<file path="config.mk">
export PLATFORM = asap7
export DESIGN_NAME = lcd_text_buffer
export DESIGN_NICKNAME = d
export VERILOG_FILES = /design/src/rtl/lcd_text_buffer.sv
export SDC_FILE = /design/constraint.sdc
export NUM_CORES = 1
export LEC_CHECK = 0
export BUFFER_PORTS_ARGS = -buffer_cell BUFx4_ASAP7_75t_R
export CORE_MARGIN = 1.2
export CORE_UTILIZATION = 40
export CORNER = TC
export DETAILED_ROUTE_END_ITERATION = 10
export PLACE_DENSITY = 0.72
export SETUP_SLACK_MARGIN = 40.0
export SLEW_MARGIN = 5
export SYNTH_ARGS = -nofsm -noshare
export SYNTH_HDL_FRONTEND = slang
export SYNTH_SLANG_ARGS = --single-unit
</file>
<file path="constraint.sdc">
# times in ps, capacitances in fF
create_clock -name clk -period 374 [get_ports clk]
set_input_delay 56.1 -clock clk [delete_from_list [all_inputs] [get_ports clk]]
set_output_delay 56.1 -clock clk [all_outputs]
set_load 5 [all_outputs]
</file>
<file path="src/rtl/lcd_text_buffer.sv">
// lcd_text_buffer: character-stream front end for lcd_controller.
// Holds the 2x16 display image and applies printable/control bytes to it.
//
// Ports:
//   clk, rst            system clock, synchronous active-high reset
//   in_data/in_valid    character or control code, valid/ready handshake
//   in_ready            high when a byte can be accepted this cycle
//   row_1, row_2        display image, column 0 in the top byte
//   cursor              next write cell, 0-15 row 1, 16-31 row 2
//   busy                high while clearing or scrolling
//   changed             one-cycle pulse after the image was updated
module lcd_text_buffer #(
    parameter logic [7:0] BLANK_CHAR = 8'h20,
    parameter bit         SCROLL_EN  = 1'b1
) (
    input  logic         clk,
    input  logic         rst,
    input  logic [7:0]   in_data,
    input  logic         in_valid,
    output logic         in_ready,
    output logic [127:0] row_1,
    output logic [127:0] row_2,
    output logic [4:0]   cursor,
    output logic         busy,
    output logic         changed
);

    typedef enum logic [1:0] {
        IDLE,
        CLEAR,
        SCROLL
    } state_t;

    localparam logic [127:0] BLANK_ROW = {16{BLANK_CHAR}};

    state_t     state;
    logic [4:0] clr_idx;
    logic       xfer;
    logic       printable;
    logic [4:0] cur_dec;

    assign in_ready  = (state == IDLE) && !rst;
    assign xfer      = in_valid && in_ready;
    assign printable = (in_data >= 8'h20) && (in_data <= 8'h7E);
    assign cur_dec   = cursor - 5'd1;

    // Column 0 lives in the top byte, so the byte offset is (15 - col) = ~col.
    function automatic logic [127:0] put(
        input logic [127:0] row,
        input logic [3:0]   col,
        input logic [7:0]   ch
    );
        logic [127:0] r;
        r = row;
        r[{~col, 3'b000} +: 8] = ch;
        return r;
    endfunction

    always_ff @(posedge clk) begin
        if (rst) begin
            row_1   <= BLANK_ROW;
            row_2   <= BLANK_ROW;
            cursor  <= 5'd0;
            clr_idx <= 5'd0;
            state   <= IDLE;
            busy    <= 1'b0;
            changed <= 1'b0;
        end else begin
            changed <= 1'b0;
            unique case (state)
                IDLE: begin
                    if (xfer) begin
                        unique case (1'b1)
                            printable: begin
                                if (cursor[4])
                                    row_2 <= put(row_2, cursor[3:0], in_data);
                                else
                                    row_1 <= put(row_1, cursor[3:0], in_data);
                                if (cursor != 5'd31) begin
                                    cursor  <= cursor + 5'd1;
                                    changed <= 1'b1;
                                end else if (SCROLL_EN) begin
                                    // changed is deferred to the scroll cycle
                                    state <= SCROLL;
                                    busy  <= 1'b1;
                                end else begin
                                    cursor  <= 5'd0;
                                    changed <= 1'b1;
                                end
                            end
                            (in_data == 8'h08): begin
                                if (cursor != 5'd0) begin
                                    cursor <= cur_dec;
                                    if (cur_dec[4])
                                        row_2 <= put(row_2, cur_dec[3:0], BLANK_CHAR);
                                    else
                                        row_1 <= put(row_1, cur_dec[3:0], BLANK_CHAR);
                                    changed <= 1'b1;
                                end
                            end
                            (in_data == 8'h0A): begin
                                // newline alone only moves the cursor
                                if (!cursor[4]) begin
                                    cursor <= 5'd16;
                                end else if (SCROLL_EN) begin
                                    state <= SCROLL;
                                    busy  <= 1'b1;
                                end else begin
                                    cursor <= 5'd0;
                                end
                            end
                            (in_data == 8'h0C): begin
                                clr_idx <= 5'd0;
                                state   <= CLEAR;
                                busy    <= 1'b1;
                            end
                            default: ;
                        endcase
                    end
                end
                CLEAR: begin
                    if (clr_idx[4])
                        row_2 <= put(row_2, clr_idx[3:0], BLANK_CHAR);
                    else
                        row_1 <= put(row_1, clr_idx[3:0], BLANK_CHAR);
                    clr_idx <= clr_idx + 5'd1;
                    if (clr_idx == 5'd31) begin
                        cursor  <= 5'd0;
                        state   <= IDLE;
                        busy    <= 1'b0;
                        changed <= 1'b1;
                    end
                end
                SCROLL: begin
                    row_1   <= row_2;
                    row_2   <= BLANK_ROW;
                    cursor  <= 5'd16;
                    state   <= IDLE;
                    busy    <= 1'b0;
                    changed <= 1'b1;
                end
                default: begin
                    state <= IDLE;
                    busy  <= 1'b0;
                end
            endcase
        end
    end

endmodule

</file>
==> impl_metrics.toml, run 1 <==
[finish]
drive_above_1_share = 0.427
antenna-diode-count = 0
layout.nets = 2108
areaGrowthSynthToFinish_pct = 27.5

[synth]
synth_cell_types = 40
synthArstFlopShare = 0
ys_ff_latch = 270
avgSynthCellArea_um2 = 0.126
synth_most_common_cell = "INVx1"
syn_nets = 1758
synth_ff_type = "DFFHQNx1"
yosysWarnings = 1
synth_commonest_cells = "286 x INVx1, 270 x DFFHQNx1, 146 x BUFx2"
synth.cell_area_um2 = 221
synth.top_cell.area_share = 0.356
synthCells = 1747
yosys-top-cells-area = "DFFHQNx1 36%, AOI211x1 6.5%, INVx1 5.7%"
yosysTopAreaCell = "DFFHQNx1"
seq_area_frac_synth = 0.356

[die]
fp.dieW_um = 25.9
die_area_um2 = 671
die_h_um = 25.9
initial_core_util = 0.406
rows = 86
coreArea_um2 = 544
io-pin-count = 275

[pwr]
finalPower_mw = 1.77
peakVddDrop_mv = 3.00
p_leak_nw = 327
powerDensity_nw_per_um2 = 6270

[critical_path]
cp-start-kind = "register"
critPathSlowestCell = "DFFHQNx1"
crit_required_ps = 436
max_stage_delay_ps = 68
path_class = "register to register"
critPathMaxFanout = 6
worst-path-buf-inv = 5
cp_data_arrival_time_ps = 412
path_delay_family = "buffers and inverters"
cp-end-kind = "register"
path_cells = "BUFx3 -> NAND2x2 -> BUFx3 -> OR2x2 -> OA222x2 -> AND3x4 -> BUFx12f -> BUFx12f -> NAND2x2 -> BUFx6f -> AOI211x1"

[timing]
finalSetupViolCount = 0
worst_slew_pin_slew_ps = 337
fin_crit_sh = 0.937
clock_skew_ps = 9.30
fin_crit_ps = 350
final.setup.tns_ps = 0
rsz0062_at_grt = "yes"
max_freq_mhz = 2850
finalHoldViolCount = 0
slew_headroom = -0.0531
timing.final.max_slew_violations = 23

[cts]
clock_latency_ps = 87
holdBufCountCts = 0
cts_buffer_depth = 3
cts_tree = "done"
clockRootBuffer = "BUFx8"
h-tree-depth = 1
cts.sinks = 270
cts_buffers = 17
path_clk_slew_ps = 16

[worst_hold_path]
hp-class = "input pin to register"

[grt]
grt_max_degree = 130
grt_use_total = 0.122
grt_pass1_wl_mm = 10.3
gr-total-overflow = 0
grt_pass1_vias = 17000

[status]
violations = "max-slew violations"
status = "complete, but fails checks"

[routing]
dr_total_vias = 19700
drt_first_pass_iters = 4
drc_errors = 0
drt_iter0_markers = 563
routed_wl_mm = 7.27
routedWlPerCell_um = 3.19
via_per_inst = 8.66
final_antenna_net_count = 0

[flow_run]
drv_cap = 0

[placement]
hpwl_mm = 5.27
place.gp.congestion = 0.589
portBuffers = 274
[worst paths after layout]
kind              startpoint         to  slack (ps)  depth (start not counted)
hold reg to reg    row_1[32]  row_1[32]          59                          1
setup / recovery    state[0]  row_1[57]          24                         11
hold / removal    in_data[3]  row_2[51]          11                          2
setup reg to reg    state[0]  row_1[57]          24                         11
[worst reg2reg max path, stage by stage (launching register included)]
cell and delay [ps]:
DFFHQNx1 68, BUFx3 31, NAND2x2 13, BUFx3 20, OR2x2 19, OA222x2 37
AND3x4 37, BUFx12f 25, BUFx12f 26, NAND2x2 12, BUFx6f 24, AOI211x1 16
[state kept, by name (all words and copies together) (netlist names)]
signal / cells
changed: 1
state: 2
clr_idx: 5
row_2: 128
cursor: 5
row_1: 128
busy: 1
[kinds of logic after synthesis]
family	Yosys count	synth area share
XOR/XNOR	5	0.00363
AND/OR/NAND/NOR	501	0.216
AO/OA/AOI/OAI	530	0.315
flip-flops	270	0.356
buffers and inverters	441	0.109
[cell usage in the layout (no fill, tap or decap), types with 6 or more instances in the layout]
master and instances:
AND2x2 56, AND2x4 16, AND3x1 100, AND4x1 45, AND4x2 9, AND5x2 13
AO21x1 81, AO32x1 107, AO33x2 29, AOI211x1 82, AOI21x1 43, BUFx12f 23
BUFx16f 14, BUFx2 8, BUFx3 129, BUFx4 275, BUFx4f 7, BUFx6f 48
DFFHQNx1 270, INVx1 279, NAND2x1 59, NAND2x2 32, NAND3x1 6, NAND3x2 11
NOR2x1 37, OA211x2 19, OA21x2 46, OA222x2 63, OA22x2 19, OAI21x1 24
OR2x2 33, OR3x1 27, OR3x2 6, OR4x1 30, OR5x1 6
[report_power, final]
group	internal, mW	switching (mW)
sequential	0.864	0.00444
combinational	0.0897	0.134
clock	0.361	0.312
total	1.32	0.451
[per-stage QoR]
step / util / setup WS, ps / hold WS, ps / cell area [um2] / cells
5_1_grt: 0.518 / 18.5 / 8.32 / 282 / 2279
6_report: 0.518 / 23.7 / 11.3 / 282 / 2279
3_5_place_dp: 0.481 / -12.3 / 59.1 / 262 / 2183
2_1_floorplan: - / 0.626 / 56.5 / 230 / 1747
4_1_cts: 0.509 / 27.2 / 7.94 / 277 / 2247
3_3_place_gp: 0.481 / -8.74 / 58.3 / 262 / 2183
[layer usage]
layer / up-vias / wire length [um] / track usage
M3: 1696 / 3540 / 0.252
M2: 10800 / 2580 / 0.281
M6: 0 / 1 / 0
M4: 227 / 950 / 0.0386
M1: 7051 / - / -
M7: - / 0 / 0
M5: 2 / 197 / 0.0221
[area by class of cell]
cell class	count	area, um2
multi-input cells	1036	125
flip-flops and latches	270	78.7
clock inverters	2	0.452
repair buffers	486	53.7
inverters	286	12.7
clock buffers	27	6.46
well taps	172	5.02
fillers	2597	262
[repair_timing]
item	CTS	global route
endpoints found under the setup margin	248	250
pin swaps	82	46
gates resized for setup	98	44
gates cloned	6	10
setup buffers	29	22
No activity file was read; power rests on OpenSTA's default activity.
==> run 2: changes to the inputs <==
--- a/config.mk
+++ b/config.mk
@@ -9,6 +9,7 @@
 export CORE_MARGIN = 1.2
 export CORE_UTILIZATION = 40
 export CORNER = TC
+export CTS_BUF_LIST = BUFx8_ASAP7_75t_R
 export DETAILED_ROUTE_END_ITERATION = 10
 export PLACE_DENSITY = 0.72
 export SETUP_SLACK_MARGIN = 40.0
==> impl_metrics.toml, run 2 (synthesis results as in run 1) <==
[status]
status = "complete, but fails checks"
violations = "max-slew violations"

[die]
io-pin-count = 275
rows = 86
die_h_um = 25.9
die_area_um2 = 671
fp.dieW_um = 25.9
initial_core_util = 0.406
coreArea_um2 = 544

[finish]
antenna-diode-count = 0
drive_above_1_share = 0.427
utilization = 0.517
layout.nets = 2118
top_regs = "row_1 (128), row_2 (128)"
layout_commonest_cell = "INVx1"
areaGrowthSynthToFinish_pct = 27.4
final_cell_mix = "288 x INVx1, 274 x BUFx4, 270 x DFFHQNx1"
final_area_um2 = 281

[critical_path]
ff2ff_setup_slack_ps = 24
path_class = "register to register"
critPathMaxFanout = 7
cp-end-kind = "register"
cp_data_arrival_time_ps = 411
crit_required_ps = 435
cp-start-kind = "register"

[routing]
final_antenna_net_count = 0
routed_wl_mm = 7.33
drt_first_pass_iters = 4
drt_iter0_markers = 667
dr_total_vias = 19900
drc_errors = 0
routedWlPerCell_um = 3.18
via_per_inst = 8.65

[pwr]
power_frac_seq = 0.479
cell_internal_pwr_mw = 1.35
p_sw_mw = 0.465
p_sw_frac = 0.256
peakVddDrop_mv = 2.42
powerDensity_nw_per_um2 = 6460
p_leak_nw = 324
clkPwrFrac = 0.400
finalPower_mw = 1.82
pwr-share-comb = 0.120

[cts]
holdBufCountCts = 0
cts.sinks = 270
cts_buffers = 36
clock_latency_ps = 84
cts_tree = "done"
h-tree-depth = 2
cts_buffer_depth = 3
path_clk_slew_ps = 15
clockRootBuffer = "BUFx8"

[timing]
clock_skew_ps = 5.14
finalHoldViolCount = 0
max_freq_mhz = 2860
fin_crit_ps = 350
worst_slew_pin_slew_ps = 355
fin_crit_sh = 0.936
slew_headroom = -0.109
hold_slack_ps = 12.8
finalSetupViolCount = 0
rsz0062_at_grt = "yes"
final.setup.tns_ps = 0
timing.final.max_slew_violations = 48

[grt]
grt_pass1_wl_mm = 10.4
gr-total-overflow = 0
grt_pass1_vias = 17200
grt_use_total = 0.124
grt_max_degree = 130

[flow_run]
drv_cap = 0

[worst_hold_path]
hp-class = "input pin to register"

[placement]
place.gp.congestion = 0.589
portBuffers = 274
place_area_um2 = 262
hpwl_mm = 5.27
## run 2: cell type report
class | instances | area [um2]
sequential | 270 | 78.7
fill | 2617 | 263
clock inverter | 20 | 1.08
inverter | 286 | 12.7
clock buffer | 43 | 7.52
tap | 172 | 5.02
timing repair buffer | 477 | 52.2
multi-input combinational | 1036 | 124
## run 2: repair_timing
action | 4_1_cts | 5_1_grt
setup buffers | 32 | 12
gates resized for setup | 68 | 56
endpoints found under the setup margin | 247 | 249
pin swaps | 54 | 73
cloned | 4 | 10
## run 2: worst max-delay path, stage by stage, from the launching register on
cell	delay (ps)
DFFHQNx1	65
AND4x2	52
XNOR2x2	42
OA222x2	32
AND3x4	31
BUFx12f	24
BUFx12f	22
BUFx12f	19
AND3x1	17
AOI211x1	14
## run 2: power groups by stage
stage	sequential [mW]	combinational [mW]	clock, mW
floorplan	0.898	0.151	0
global placement	0.898	0.184	0
detailed placement	0.898	0.186	0
CTS	0.872	0.206	0.728
global route	0.871	0.224	0.760
finish	0.872	0.219	0.728
## run 2: path summary, 6_finish.rpt
kind / start / endpoint / cells past startpoint
worst max-delay path: cursor[2] / row_1[74] / 9
worst min-delay path: in_data[3] / row_2[51] / 2
worst max register to register: cursor[2] / row_1[74] / 9
worst min register to register: row_1[63] / row_1[63] / 1
## run 2: metrics by stage
step	setup slack (ps)	instances
finish	23.9	2304
global route	20.7	2304
CTS	31.1	2282
detailed placement	-12.3	2183
global placement	-8.74	2183
floorplan	0.626	1747
## run 2: metal layers
| layer | vias to the layer above | global-route usage | wire length, um | part of all wire |
|---|---|---|---|---|
| M4 | 249 | 0.0446 | 1020 | 0.14 |
| M2 | 10800 | 0.282 | 2530 | 0.35 |
| M1 | 7088 | - | - | - |
| M3 | 1797 | 0.254 | 3570 | 0.49 |
| M5 | 0 | 0.0232 | 211 | 0.029 |
| M7 | - | 0 | 0 | 0 |
| M6 | 0 | 0 | 0 | 0 |
==> run 3: changes to the inputs <==
--- a/config.mk
+++ b/config.mk
@@ -5,13 +5,15 @@
 export SDC_FILE = /design/constraint.sdc
 export NUM_CORES = 1
 export LEC_CHECK = 0
+export ABC_AREA = 1
 export BUFFER_PORTS_ARGS = -buffer_cell BUFx4_ASAP7_75t_R
+export CORE_ASPECT_RATIO = 1.5
 export CORE_MARGIN = 1.2
 export CORE_UTILIZATION = 40
 export CORNER = TC
 export CTS_BUF_LIST = BUFx8_ASAP7_75t_R
 export DETAILED_ROUTE_END_ITERATION = 10
-export PLACE_DENSITY = 0.72
+export PLACE_DENSITY = 0.68
 export SETUP_SLACK_MARGIN = 40.0
 export SLEW_MARGIN = 5
 export SYNTH_ARGS = -nofsm -noshare
==> constraint.sdc (replaced) <==
# times in ps, capacitances in fF
create_clock -name clk -period 420 [get_ports clk]
set_input_delay 63 -clock clk [delete_from_list [all_inputs] [get_ports clk]]
set_output_delay 63 -clock clk [all_outputs]
set_load 5 [all_outputs]
==> impl_metrics.toml, run 3 <==
[finish]
areaGrowthSynthToFinish_pct = 17.0
drive_above_1_share = 0.222
fin_cells = 2919
layout.nets = 2671
antenna-diode-count = 0
layout_commonest_cell = "OAI21x1"
final_cell_mix = "379 x OAI21x1, 329 x INVx1, 305 x NOR2x1"
top_regs = "row_1 (128), row_2 (128)"

[placement]
portBuffers = 274
hpwl_mm = 6.26
post-place-cells = 2833
place.gp.congestion = 0.603

[die]
initial_core_util = 0.405
die_area_um2 = 850
io-pin-count = 275
die_h_um = 35.1
fp.dieW_um = 24.2
rows = 120
coreArea_um2 = 705

[routing]
via_per_inst = 7.77
dr_total_vias = 22700
routedWlPerCell_um = 2.84
routed_wl_mm = 8.30
drc_errors = 0
drt_first_pass_iters = 4
final_antenna_net_count = 0
drt_iter0_markers = 484

[synth]
synth_ff_type = "DFFHQNx1"
synth.top_cell.area_share = 0.276
avgSynthCellArea_um2 = 0.120
yosysWarnings = 1
synth.cell_area_um2 = 285
seq_area_frac_synth = 0.276
synth_cell_types = 36
synth_commonest_cells = "379 x OAI21x1, 332 x INVx1, 310 x NOR2x1"
synth_most_common_cell = "OAI21x1"
syn_nets = 2385
synthCells = 2374
yosys-top-cells-area = "DFFHQNx1 28%, OAI21x1 15%, NOR2x1 9.5%"
synthArstFlopShare = 0
ys_ff_latch = 270
yosysTopAreaCell = "DFFHQNx1"

[cts]
cts_buffers = 35
cts.sinks = 270
h-tree-depth = 2
cts_tree = "done"
cts_buffer_depth = 3
holdBufCountCts = 0
clock_latency_ps = 85
path_clk_slew_ps = 16
clockRootBuffer = "BUFx8"

[timing]
clock_skew_ps = 6.33
fin_crit_ps = 383
rsz0062_at_grt = "no"
finalHoldViolCount = 0
max_freq_mhz = 2610
finalSetupViolCount = 0
final.setup.tns_ps = 0
worst_slew_pin_slew_ps = 249
fin_crit_sh = 0.913
slew_headroom = 0.222
timing.final.max_slew_violations = 0

[worst_hold_path]
hp-start = "in_valid"
hp-class = "input pin to register"
min_to = "changed"
hold_depth = 4

[critical_path]
worst-path-buf-inv = 3
cpMostUsedCell = "NAND2x1"
cp_data_arrival_time_ps = 459
path_class = "register to register"
r2r_end = "row_2[61]"
reg2regPathDepth = 12
critPathMaxFanout = 27
cp-end-kind = "register"
crit_required_ps = 496
critPathSlowestCell = "DFFHQNx1"
path_delay_family = "simple AND/OR/NAND/NOR gates"
cp.depth = 12
reg2reg_from = "state[0]"
max_stage_delay_ps = 66
ff2ff_setup_slack_ps = 37
cp-start-kind = "register"
path_cells = "BUFx3 -> NOR2x2 -> NAND2x1 -> NAND2x1 -> INVx1 -> OAI21x1 -> NOR2x1 -> NAND3x2 -> BUFx10 -> NOR2x2 -> NAND2x1 -> NAND2x1"

[grt]
gr-total-overflow = 0
grt_pass1_wl_mm = 12.3
grt_use_total = 0.114
grt_max_degree = 135
grt_pass1_vias = 20600

[pwr]
peakVddDrop_mv = 3.06
p_leak_nw = 340
finalPower_mw = 1.74
powerDensity_nw_per_um2 = 5220

[status]
status = "completed"

[flow_run]
drv_cap = 0
-- run 3: metrics by stage --
step / worst slack [ps] / utilization / hold slack, ps / cell area [um2]
finish: 36.7 / 0.473 / 31.5 / 334
global route: 31.8 / 0.473 / 28.1 / 334
CTS: 33.6 / 0.468 / 27.1 / 330
detailed placement: -24.9 / 0.452 / 53.8 / 319
global placement: -14.2 / 0.452 / 54.1 / 319
floorplan: 28.5 / - / 52.3 / 288
-- run 3: worst min-delay path, delay by kind of cell --
kind                   cells  cell delay (ps)
AO/OA/AOI/OAI              2               26
buffers and inverters      1               25
AND/OR/NAND/NOR            1               13
-- run 3: metal layers --
metal	vias to the layer above	GRT usage	wire, um
M5	0	0.0316	340
M4	222	0.0310	787
M2	12700	0.242	2840
M7	-	0	0
M6	0	0	0
M3	1354	0.249	4330
M1	8408	-	-
-- run 3: layout make-up --
class,count,area (um2)
Clock buffer,41,7.17
Multi-Input combinational cell,1614,182
Fill cell,3520,371
Timing Repair Buffer,389,41.5
Clock inverter,15,0.802
Sequential cell,270,78.7
Inverter,350,16.1
Tap cell,240,7.00
-- run 3: worst max-delay path by stage --
stage,end,slack (ps),from
2_1_floorplan,row_1[37],29,cursor[3]
3_3_place_gp,row_2[86],-14,state[1]
3_5_place_dp,row_2[84],-25,state[1]
4_1_cts,row_1[51],34,cursor[0]
5_1_grt,row_2[61],32,state[0]
6_report,row_2[61],37,state[0]
-- run 3: logic make-up (layout without fill, tap and decap cells) --
| kind of cell | Yosys count | in the layout | synth area share |
|---|---|---|---|
| AOI/OAI and AO/OA | 769 | 769 | 0.323 |
| and+or+nand+nor | 840 | 840 | 0.302 |
| buffers and inverters | 490 | 795 | 0.0962 |
| DFF | 270 | 270 | 0.276 |
| xor gates and xnor gates | 5 | 5 | 0.00281 |
-- run 3: timing repair --
| item | 4_1_cts | 5_1_grt |
|---|---|---|
| endpoints found under the setup margin | 242 | 211 |
| pin swaps | 13 | 13 |
| resized for setup | 31 | 34 |
| setup buffers | 17 | 11 |
| endpoints found under the hold margin | 0 | 0 |
-- run 3: power breakdown --
group	leakage (nW)	switching (mW)	internal, mW
Combinational	270	0.229	0.0973
Sequential	58.9	0.00441	0.782
Clock	10.4	0.292	0.338
